===== src/rtl/pc_gen_if.sv =====
// pc_gen_if: fetch request channel between the PC generator and the fetch unit.
// The master presents an address with a valid flag; the slave accepts it with ready.
interface pc_gen_if #(
  parameter int AddrWidth = 32
) ();
  logic                 fetch_valid_o;
  logic                 fetch_ready_i;
  logic [AddrWidth-1:0] fetch_pc_o;

  modport master (
    output fetch_valid_o,
    output fetch_pc_o,
    input  fetch_ready_i
  );

  modport slave (
    input  fetch_valid_o,
    input  fetch_pc_o,
    output fetch_ready_i
  );
endinterface


===== src/rtl/pc_gen.sv =====
// pc_gen: program counter unit. Issues sequential fetch addresses over a
// valid/ready channel, holds on stalls and applies registered EXE-stage
// redirects with a one-cycle flush pulse. Counts taken redirects (saturating).
// Optional feature macro: PC_MISALIGN_TRAP_EN -- a taken target that breaks the
// fetch alignment is replaced by TrapVector and misalign_o pulses. Without the
// macro the target's low bits are silently cleared.
module pc_gen #(
  parameter int                   AddrWidth    = 32,
  parameter int                   CtrlWidth    = 2,
  parameter logic [AddrWidth-1:0] StartAddress = '0,
  parameter bit                   CompressedEn = 1'b0,
  parameter logic [AddrWidth-1:0] TrapVector   = '0,
  parameter int                   CntWidth     = 16
) (
  input  logic                 clk_i,
  input  logic                 rst_i,
  input  logic                 stall_i,
  pc_gen_if.master             fetch,
  input  logic                 step_i,
  input  logic                 redir_valid_i,
  input  logic [CtrlWidth-1:0] redir_ctrl_i,
  input  logic [AddrWidth-1:0] redir_pc_i,
  input  logic [AddrWidth-1:0] redir_op3_i,
  input  logic [AddrWidth-1:0] redir_exe_out_i,
  output logic                 flush_o,
  output logic                 misalign_o,
  output logic [CntWidth-1:0]  redir_cnt_o
);

  localparam logic [CtrlWidth-1:0] PC_INC  = CtrlWidth'(0);
  localparam logic [CtrlWidth-1:0] PC_SET  = CtrlWidth'(1);
  localparam logic [CtrlWidth-1:0] PC_ADD  = CtrlWidth'(2);
  localparam logic [CtrlWidth-1:0] PC_COND = CtrlWidth'(3);

  // Halfword alignment when compressed instructions are allowed, word otherwise.
  localparam logic [AddrWidth-1:0] AlignMask = CompressedEn ? ~AddrWidth'(1) : ~AddrWidth'(3);

  typedef enum logic [1:0] {BOOT, RUN, STALL} state_e;

  function automatic logic [AddrWidth-1:0] step_size(input logic half);
    return (CompressedEn && half) ? AddrWidth'(2) : AddrWidth'(4);
  endfunction

  function automatic logic [CntWidth-1:0] sat_inc(input logic [CntWidth-1:0] v);
    return (&v) ? v : v + CntWidth'(1);
  endfunction

  state_e               state_q, state_d;
  logic [AddrWidth-1:0] pc_q;
  logic [CntWidth-1:0]  cnt_q;

  logic                 redir_vld_p0;
  logic [CtrlWidth-1:0] redir_ctrl_p0;
  logic [AddrWidth-1:0] redir_pc_p0;
  logic [AddrWidth-1:0] redir_op3_p0;
  logic [AddrWidth-1:0] redir_exe_p0;

  logic                 taken;
  logic [AddrWidth-1:0] tgt_raw;
  logic [AddrWidth-1:0] tgt;
  logic                 advance;

  // ---- stage p0: capture the EXE redirect command ----
  // Redirect command register; payload only loads on a valid command.
  always_ff @(posedge clk_i or posedge rst_i) begin
    if (rst_i) begin
      redir_vld_p0  <= 1'b0;
      redir_ctrl_p0 <= '0;
      redir_pc_p0   <= '0;
      redir_op3_p0  <= '0;
      redir_exe_p0  <= '0;
    end else begin
      redir_vld_p0 <= redir_valid_i;
      if (redir_valid_i) begin
        redir_ctrl_p0 <= redir_ctrl_i;
        redir_pc_p0   <= redir_pc_i;
        redir_op3_p0  <= redir_op3_i;
        redir_exe_p0  <= redir_exe_out_i;
      end
    end
  end

  // ---- stage p1: resolve target from the registered command ----
  // Decode the registered command into a raw target and a taken flag.
  always_comb begin
    tgt_raw = '0;
    taken   = 1'b0;
    case (redir_ctrl_p0)
      PC_SET: begin
        tgt_raw = {redir_exe_p0[AddrWidth-1:1], 1'b0};
        taken   = 1'b1;
      end
      PC_ADD: begin
        tgt_raw = redir_pc_p0 + redir_exe_p0;
        taken   = 1'b1;
      end
      PC_COND: begin
        tgt_raw = redir_pc_p0 + redir_op3_p0;
        taken   = redir_exe_p0[0];
      end
      PC_INC:  ;
      default: ;
    endcase
    taken = taken & redir_vld_p0;
  end

`ifdef PC_MISALIGN_TRAP_EN
  logic misaligned;
  assign misaligned = |(tgt_raw & ~AlignMask);
  assign tgt        = misaligned ? TrapVector : tgt_raw;
  assign misalign_o = taken & misaligned;
`else
  logic unused_trap;
  assign unused_trap = ^TrapVector;
  assign tgt         = tgt_raw & AlignMask;
  assign misalign_o  = 1'b0;
`endif

  assign flush_o     = taken;
  assign redir_cnt_o = cnt_q;
  assign fetch.fetch_pc_o = pc_q;

  // Control state register.
  always_ff @(posedge clk_i or posedge rst_i) begin
    if (rst_i) state_q <= BOOT;
    else       state_q <= state_d;
  end

  // Next state and request valid; a flush cycle squashes the request.
  always_comb begin
    state_d             = state_q;
    fetch.fetch_valid_o = 1'b0;
    case (state_q)
      BOOT: state_d = RUN;
      RUN: begin
        fetch.fetch_valid_o = ~taken;
        if (stall_i) state_d = STALL;
      end
      STALL: begin
        fetch.fetch_valid_o = ~taken;
        if (!stall_i) state_d = RUN;
      end
      default: state_d = BOOT;
    endcase
  end

  assign advance = (state_q == RUN) & fetch.fetch_valid_o & fetch.fetch_ready_i & ~stall_i;

  // PC update: taken redirect beats stall, stall beats handshake advance.
  always_ff @(posedge clk_i or posedge rst_i) begin
    if (rst_i)        pc_q <= StartAddress;
    else if (taken)   pc_q <= tgt;
    else if (advance) pc_q <= pc_q + step_size(step_i);
  end

  // Saturating count of taken redirects.
  always_ff @(posedge clk_i or posedge rst_i) begin
    if (rst_i)      cnt_q <= '0;
    else if (taken) cnt_q <= sat_inc(cnt_q);
  end

endmodule


===== src/flat_wrapper.sv =====
// flat-port wrapper written by rule: the top's interface ports become plain ports
module pc_gen_flat 
#(
  parameter int                   AddrWidth    = 32,
  parameter int                   CtrlWidth    = 2,
  parameter logic [AddrWidth-1:0] StartAddress = '0,
  parameter bit                   CompressedEn = 1'b0,
  parameter logic [AddrWidth-1:0] TrapVector   = '0,
  parameter int                   CntWidth     = 16
)
  (clk_i, rst_i, stall_i, step_i, redir_valid_i, redir_ctrl_i, redir_pc_i, redir_op3_i, redir_exe_out_i, flush_o, misalign_o, redir_cnt_o, fetch_fetch_valid_o, fetch_fetch_pc_o, fetch_fetch_ready_i);
  pc_gen_if #(.AddrWidth(AddrWidth)) fetch_i ();
  input  logic clk_i;
  input  logic rst_i;
  input  logic stall_i;
  input  logic step_i;
  input  logic redir_valid_i;
  input  logic [CtrlWidth-1:0] redir_ctrl_i;
  input  logic [AddrWidth-1:0] redir_pc_i;
  input  logic [AddrWidth-1:0] redir_op3_i;
  input  logic [AddrWidth-1:0] redir_exe_out_i;
  output logic flush_o;
  output logic misalign_o;
  output logic [CntWidth-1:0] redir_cnt_o;
  output wire logic [$bits(fetch_i.fetch_valid_o)-1:0] fetch_fetch_valid_o;
  output wire logic [$bits(fetch_i.fetch_pc_o)-1:0] fetch_fetch_pc_o;
  input wire logic [$bits(fetch_i.fetch_ready_i)-1:0] fetch_fetch_ready_i;
  assign fetch_fetch_valid_o = fetch_i.fetch_valid_o;
  assign fetch_fetch_pc_o = fetch_i.fetch_pc_o;
  assign fetch_i.fetch_ready_i = fetch_fetch_ready_i;
  pc_gen #(.AddrWidth(AddrWidth), .CtrlWidth(CtrlWidth), .StartAddress(StartAddress), .CompressedEn(CompressedEn), .TrapVector(TrapVector), .CntWidth(CntWidth)) u_core (.clk_i(clk_i), .rst_i(rst_i), .stall_i(stall_i), .fetch(fetch_i), .step_i(step_i), .redir_valid_i(redir_valid_i), .redir_ctrl_i(redir_ctrl_i), .redir_pc_i(redir_pc_i), .redir_op3_i(redir_op3_i), .redir_exe_out_i(redir_exe_out_i), .flush_o(flush_o), .misalign_o(misalign_o), .redir_cnt_o(redir_cnt_o));
endmodule

===== config.mk =====
export PLATFORM = asap7
export DESIGN_NAME = pc_gen_flat
export DESIGN_NICKNAME = d
export VERILOG_FILES = /design/src/rtl/pc_gen_if.sv /design/src/rtl/pc_gen.sv /design/src/flat_wrapper.sv
export SDC_FILE = /design/constraint.sdc
export NUM_CORES = 1
export LEC_CHECK = 0
export BUFFER_PORTS_ARGS = -buffer_cell BUFx2_ASAP7_75t_R
export CORE_MARGIN = 3
export CORE_UTILIZATION = 50
export CORNER = TC
export CTS_CLUSTER_DIAMETER = 30
export CTS_CLUSTER_SIZE = 8
export DETAILED_ROUTE_END_ITERATION = 12
export GPL_ROUTABILITY_DRIVEN = 0
export PLACE_DENSITY = 0.72
export SYNTH_ARGS = -nofsm -noshare
export SYNTH_HDL_FRONTEND = slang
export SYNTH_SLANG_ARGS = --single-unit

===== constraint.sdc =====
# times in ps, capacitances in fF
create_clock -name clk_i -period 600 [get_ports clk_i]
set_input_delay 0 -clock clk_i [delete_from_list [all_inputs] [get_ports clk_i]]
set_output_delay 0 -clock clk_i [all_outputs]
set_load 2 [all_outputs]

### Yosys cells after proc, flatten, opt, wreduce, memory -nomap -nowiden

Cells that the tools add are included.

* output and inout port bits: 51
* input port bits: 104
* register bits: 149
* word-level logic and storage cells: 41

* equal/unequal tests: 7
* muxes and demuxes: 8
* reductions and logical operators: 7
* add/subtract/negate cells: 4
* bitwise gates (word level): 7

Operators with widths (number)
* case mux 32 bit (3 select lines): 1
* adder 32 bit: 2
* two-way mux 32 bit: 2
* adder 32 x 3 -> 32 bit, second input constant: 1
* adder 16 x 1 -> 16 bit, second input constant: 1
* AND reduction 16 bit: 1
* equality test 2 bit, second input constant: 3
* case mux 2 bit (3 select lines): 1
* AND 1 bit: 4
* equality test 2 x 1 -> 1 bit, second input constant: 2
* two-way mux 2 bit: 2
* != test 2 bit, second input constant: 2
* AND reduction 2 bit: 2
* OR reduction 2 bit: 2
* inverter 1 bit: 3
* zero test 2 bit: 1
* case mux 1 bit (2 select lines): 1
* nonzero test 2 bit: 1
* two-way mux 1 bit: 1

### Logic depth before layout (Yosys ltp)

Gate-level depths: netlist of run 1.

* depth in word-level cells: 11
* mapped depth: 13
* gate-level depth less buffers: 10

### Worst setup path before layout of run 1

No wires, ideal clock.

* kind: register to register
* start point: register u_core.pc_q[3] (netlist: u_core.fetch.fetch_pc_o[3])
* end point: register u_core.pc_q[28] (netlist: u_core.fetch.fetch_pc_o[28])
* setup time: 8.5 ps
* path slack: 96.2 ps
* arrival time: 495.2 ps
* clock period less this slack: 503.8 ps
* stages on the path, launching flop included: 11
* cell sequence: DFFASRHQNx1 > OR5x1 > OR4x1 > OR3x1 > OR4x1 > OR4x1 > OR3x1 > OR3x1 > OR2x2 > AO21x1 > OA211x2

* longest elaborated chain between the ends: 3

RTL lines
* start, declared: RTL line pc_gen.sv:49 `logic [AddrWidth-1:0] pc_q;`
* start signal, assigned: RTL line pc_gen.sv:151 `if (rst_i) pc_q <= StartAddress;`
* start signal, assigned: RTL line pc_gen.sv:152 `else if (taken) pc_q <= tgt;`
* start signal, assigned: RTL line pc_gen.sv:153 `else if (advance) pc_q <= pc_q + step_size(step_i);`
* adder 32 x 3 -> 32 bit: RTL line pc_gen.sv:153
* two-way mux 32 bit: RTL line pc_gen.sv:153
* two-way mux 32 bit: RTL line pc_gen.sv:152

No other way between the ends. The select of a mux whose other input is x is not followed.
A chain may end at the register's enable or synchronous reset.

### Worst setup path in the final report of run 1

Same ends and word-level chain as after synthesis.

==> results of run 1 <==
==> layer usage <==
metal / vias to the layer above / share of wire / global-route usage
M1: 5183 / - / -
M2: 7369 / 0.38 / 0.201
M3: 833 / 0.45 / 0.147
M4: 87 / 0.13 / 0.0383
M5: 0 / 0.034 / 0.0213
M6: 0 / 0 / 0
M7: - / 0 / 0
==> worst max-delay path: cells and delay by family, from the launching register on <==
family / cells / cell delay (ps)
AOI/OAI and AO/OA: 2 / 57
DFF: 1 / 74
and+or+nand+nor: 8 / 395
==> state kept, by name, summed over array words and instances, names as in the netlist <==
name	cells
u_core.fetch.fetch_pc_o	30
u_core.redir_cnt_o	16
u_core.redir_ctrl_p0	2
u_core.redir_exe_p0	32
u_core.redir_op3_p0	32
u_core.redir_pc_p0	32
u_core.redir_vld_p0	1
u_core.state_q	2
==> path summary, 6_finish.rpt <==
| path | end | slack (ps) | cells after the start | start |
|---|---|---|---|---|
| setup / recovery | u_core.fetch.fetch_pc_o[28]$_DFFE_PP0P_ | 63 | 10 | u_core.fetch.fetch_pc_o[3]$_DFFE_PP0P_ |
| hold / removal | u_core.redir_pc_p0[11]$_DFFE_PP0P_ | 4 | 6 | redir_pc_i[11] |
| setup reg to reg | u_core.fetch.fetch_pc_o[28]$_DFFE_PP0P_ | 63 | 10 | u_core.fetch.fetch_pc_o[3]$_DFFE_PP0P_ |
| hold reg to reg | u_core.redir_cnt_o[15]$_DFFE_PP0P_ | 60 | 1 | u_core.redir_cnt_o[15]$_DFFE_PP0P_ |
| max in group asynchronous | u_core.redir_exe_p0[2]$_DFFE_PP0P_ | 514 | 7 | rst_i |
| min in group asynchronous | u_core.fetch.fetch_pc_o[30]$_DFFE_PP0P_ | 9 | 7 | rst_i |
==> cell usage in the layout, fill, tap and decap left out, types with 4 or more instances in the layout <==
master,Yosys,layout
MAJx2,9,9
XOR2x2,8,8
AOI21x1,35,35
AO211x2,7,7
AND4x1,6,6
INVx1,67,64
OAI21x1,33,33
BUFx3,0,6
TIEHIx1,1,147
OR4x1,50,50
OR3x1,52,52
OR5x1,6,6
BUFx6f,0,4
AO21x1,65,65
OA21x2,182,182
BUFx10,0,18
OR2x2,40,40
BUFx2,64,584
AND3x1,11,11
AND2x2,45,45
AOI211x1,20,20
NOR2x1,26,26
NAND2x1,124,124
OA211x2,38,38
NOR3x1,6,6
XNOR2x2,50,50
DFFASRHQNx1,147,147
==> cells by family (layout without fill, tap and decap cells) <==
group	Yosys count	in the layout
AOI/OAI and AO/OA	397	397
and+or+nand+nor	372	372
DFF	147	147
buffers and inverters	131	692
xor gates and xnor gates	59	59
adders and majority gates	9	9
other	2	150
==> report_power, final <==
group          switching, uW  internal (uW)  total (uW)
sequential              53.1            309         362
clock                    123            146         270
combinational            251            277         529
total                    428            732        1160
==> per-stage QoR <==
| stage | total power (uW) | util | area [um2] |
|---|---|---|---|
| floorplan | 751 | - | 159 |
| global placement | 832 | 0.575 | 171 |
| detailed placement | 837 | 0.575 | 171 |
| CTS | 1150 | 0.667 | 198 |
| global route | 1200 | 0.698 | 207 |
| finish | 1160 | 0.698 | 207 |
==> final cells by class <==
class | instances | area, um2
fill | 1531 | 89.5
multi-input combinational | 837 | 89.4
sequential | 147 | 55.7
timing repair buffer | 594 | 43.9
tie | 150 | 6.56
clock buffer | 22 | 4.07
tap | 126 | 3.67
inverter | 67 | 3.03
clock inverter | 9 | 0.889
==> flow_metrics.tcl, run 1 <==
set metrics [dict create \
    ioPinCount 155 \
    setup_viol 0 \
    gr-usage-all-layers 0.0829 \
    cp.required_ps 677 \
    synth_xor_area_frac 0.0620 \
    finalNonFillerCells 1952 \
    crit_arrival_ps 615 \
    area_growth_pct 35.6 \
    h-tree-depth 4 \
    hold_viol 0 \
    p_leak_uw 0.153 \
    slew_violations 0 \
    numCtsBuffers 17 \
    cp_slowest_cell "DFFASRHQNx1" \
    grt_max_degree 92 \
    tns_ps 0 \
    crit_type "reg -> reg" \
    finalCriticalPeriod_ps 537 \
    synth_fa_ha_area_frac 0.00773 \
    m4_wirelength_um 558 \
    cp_cell_sequence "OR5x1, OR4x1, OR3x1, OR4x1, OR4x1, OR3x1, OR3x1, OR2x2, AO21x1, OA211x2" \
    synth_top_area_frac 0.365 \
    end_kind "flip-flop" \
    wl_um 4150 \
    dr.pass1.iters 4 \
    wl_m3_um 1880 \
    n_antenna_cell 0 \
    seq_area_frac_synth 0.365 \
    cpPeakStageDelay_ps 74 \
    insertion_delay_ps 86 \
    drv_cap 0 \
    cts_tree "done" \
    placedCellCount 1488 \
    hold-worst-slack_ps 4.11 \
    cts_setup_buffers 0 \
    yosysTopAreaCell "DFFASRHQNx1" \
    drc 0 \
    layout-drive-gt1-share 0.556 \
    vdd_drop_max_mv 2.76 \
    layout_worst_path_cycle_share 0.896 \
    status "completed" \
    maxSlewHeadroom 0.215 \
    rsz0062_at_grt "false" \
    start_util 0.515 \
    synth.distinct_cells 37 \
    dp_hpwl_um 2850 \
    core_um2 297 \
    drtIter0Drc 238 \
    clk_pin_slew_worst_paths_ps 16 \
    grt-ovfl-total 0 \
    hold_buffers 306 \
    grt_pass1_wl_um 6000 \
    synthTopCellsByCount "OA21x2, DFFASRHQNx1, NAND2x1" \
    critPathLaunchType "flip-flop" \
    place_ws_ps 71.7 \
    grt_pass1_vias 11400 \
    worst_pin_slew_ps 251 \
    num_vias 13500 \
    syn_avg_cell_area_um2 0.137 \
    yosys.area_share.simple 0.224 \
    wl_per_cell_um 2.12 \
    cts_sinks 147 \
    synth_seq_cells 147 \
    syn_area_um2 153 \
    synthFlopType "DFFASRHQNx1" \
    synth_cells 1117 \
    rows 63 \
    yosys_warnings 1 \
    synthArstFlopShare 1.00 \
    hp-class "in -> reg" \
    synth_compound_area_frac 0.291 \
    finalClockSkew_ps 6.74 \
    clock-root-buffer "BUFx4" \
    finalWorstSetupSlack_ps 62.6 \
    ant_nets 0 \
    die_area_um2 551 \
    fmax_mhz 1860 \
    powerDensity_nw_per_um2 5600 \
    synth_area_leaders "DFFASRHQNx1, OA21x2, NAND2x1, XNOR2x2, AO21x1" \
    io_buffers 150 \
    path_max_fanout 7 \
    drt-m2-wl_um 1570 \
    synth_comb_area_leader "compound AO/OA/AOI/OAI gates" \
    yosysMostFrequentCell "OA21x2" \
    viasPerCell 6.90 \
    cts_buffer_depth 2 \
    die_y_um 23.5 \
    die_x_um 23.5 \
    num-nets-final 1918 \
]
(Power assumes the default switching activity.)
==> inputs of run 2 (changes only) <==
CAP_MARGIN = 10   (was default)
RECOVER_POWER = 25   (was default)
==> run 2 against run 1 <==
Register-to-register slack about the same. Sequential share of layout area about the same. Clock-buffer cell count unchanged. Critical endpoint unchanged. First-iteration DRC count unchanged. The flow now finishes with violations (slew limit). Non-clock buffer count unchanged. Clock power about the same. Highest routed layer unchanged.
==> flow_metrics.tcl, run 2 (same netlist as run 1, synthesis figures left out) <==
set metrics [dict create \
    viasPerCell 6.90 \
    layout_commonest_cell "BUFx2" \
    clk_pin_slew_worst_paths_ps 16 \
    end_kind "flip-flop" \
    drt-m2-wl_um 1570 \
    path_max_fanout 7 \
    register_area_um2 55.7 \
    insertion_delay_ps 86 \
    die_x_um 23.5 \
    ioPinCount 155 \
    rows 63 \
    rsz0062_at_grt "false" \
    grt_max_degree 92 \
    crit_arrival_ps 615 \
    hold_viol 0 \
    area_growth_pct 35.5 \
    numCtsBuffers 17 \
    setup_viol 0 \
    grt_pass1_vias 11400 \
    worst_pin_slew_ps 416 \
    multiInputGateArea_um2 89.4 \
    drtIter0Drc 238 \
    nFillCells 1535 \
    num-nets-final 1918 \
    tns_ps 0 \
    finalWorstSetupSlack_ps 62.6 \
    dr.pass1.iters 4 \
    dp_hpwl_um 2850 \
    ant_nets 0 \
    grt_pass1_wl_um 6000 \
    finalClockSkew_ps 6.74 \
    place_ws_ps 71.7 \
    maxSlewHeadroom -0.301 \
    finalCriticalPeriod_ps 537 \
    reg_top3 "u_core.redir_exe_p0 (32), u_core.redir_op3_p0 (32), u_core.redir_pc_p0 (32)" \
    violations "slew limit" \
    clkPwrFrac 0.232 \
    critPathLaunchType "flip-flop" \
    seq_power_share 0.312 \
    layout-drive-gt1-share 0.555 \
    gr-usage-all-layers 0.0829 \
    io_buffers 150 \
    cp_slowest_cell "DFFASRHQNx1" \
    crit_type "reg -> reg" \
    vdd_drop_max_mv 2.76 \
    drc 0 \
    fmax_mhz 1860 \
    cts_tree "done" \
    slew_violations 92 \
    cpPeakStageDelay_ps 74 \
    h-tree-depth 4 \
    combPwrFrac 0.455 \
    status "finished, violations left" \
    cts_sinks 147 \
    die_y_um 23.5 \
    powerDensity_nw_per_um2 5600 \
    start_util 0.515 \
    cp.required_ps 677 \
    clock-root-buffer "BUFx4" \
    cts_buffer_depth 2 \
    wl_um 4150 \
    n_antenna_cell 0 \
    p_int_uw 732 \
    p_switching_uw 427 \
    num_vias 13500 \
    p_leak_uw 0.152 \
    cp_cell_sequence "OR5x1, OR4x1, OR3x1, OR4x1, OR4x1, OR3x1, OR3x1, OR2x2, AO21x1, OA211x2" \
    grt-ovfl-total 0 \
    hp-class "in -> reg" \
    final_cell_mix "BUFx2, OA21x2, DFFASRHQNx1, TIEHIx1, NAND2x1" \
    drv_cap 0 \
    top_layer "M5" \
    layout_worst_path_cycle_share 0.896 \
    die_area_um2 551 \
    p_sw_frac 0.369 \
    core_um2 297 \
    wl_per_cell_um 2.12 \
    m4_wirelength_um 558 \
    wl_m3_um 1880 \
]
-- run 2: path summary, 6_finish.rpt --
check / start / to / slack, ps / cells after the start
worst max-delay path: u_core.fetch.fetch_pc_o[3]$_DFFE_PP0P_ / u_core.fetch.fetch_pc_o[28]$_DFFE_PP0P_ / 63 / 10
worst max register to register: u_core.fetch.fetch_pc_o[3]$_DFFE_PP0P_ / u_core.fetch.fetch_pc_o[28]$_DFFE_PP0P_ / 63 / 10
min in group asynchronous: rst_i / u_core.fetch.fetch_pc_o[30]$_DFFE_PP0P_ / 47 / 7
worst min-delay path: redir_pc_i[11] / u_core.redir_pc_p0[11]$_DFFE_PP0P_ / 4 / 6
worst min register to register: u_core.redir_cnt_o[15]$_DFFE_PP0P_ / u_core.redir_cnt_o[15]$_DFFE_PP0P_ / 60 / 1
max in group asynchronous: rst_i / u_core.redir_exe_p0[2]$_DFFE_PP0P_ / 409 / 7
-- run 2: power groups by stage --
stage	Clock [uW]	Combinational, uW	Sequential, uW
3_5_place_dp	0	470	367
5_1_grt	281	553	366
2_1_floorplan	0	392	359
3_3_place_gp	0	467	365
6_report	270	528	362
4_1_cts	273	513	361
-- run 2: layout make-up --
cell class                 instances  share of cell area
tie                              150              0.0317
timing repair buffer             594               0.211
clock inverter                     9             0.00430
sequential                       147               0.269
inverter                          67              0.0144
multi-input combinational        837               0.432
tap                              126              0.0177
clock buffer                      22              0.0197
-- run 2: routing by layer --
metal	up-vias	GRT usage
M4	87	0.0383
M7	-	0
M1	5183	-
M2	7369	0.201
M5	0	0.0213
M3	833	0.147
M6	0	0
-- run 2: timing repair --
item,4_1_cts,5_1_grt
setup buffers,0,0
endpoints found under the hold margin,159,101
hold buffers,306,127
-- run 2: per-stage QoR --
stage                     area (um2)  total power (uW)  utilization  instances  hold slack [ps]
after global routing             207              1200        0.698       1952           -0.130
after detailed placement         171               837        0.575       1488             12.8
final                            207              1160        0.698       1952             4.11
after global placement           171               832        0.575       1488             12.8
after CTS                        198              1150        0.667       1825            -45.9
after floorplan                  159               751            -       1265            -10.4
-- run 2: worst max-delay path: cells and delay by family (launching register included) --
kind	cells	cell delay, ps
AOI/OAI and AO/OA	2	57
DFF	1	74
and+or+nand+nor	8	395
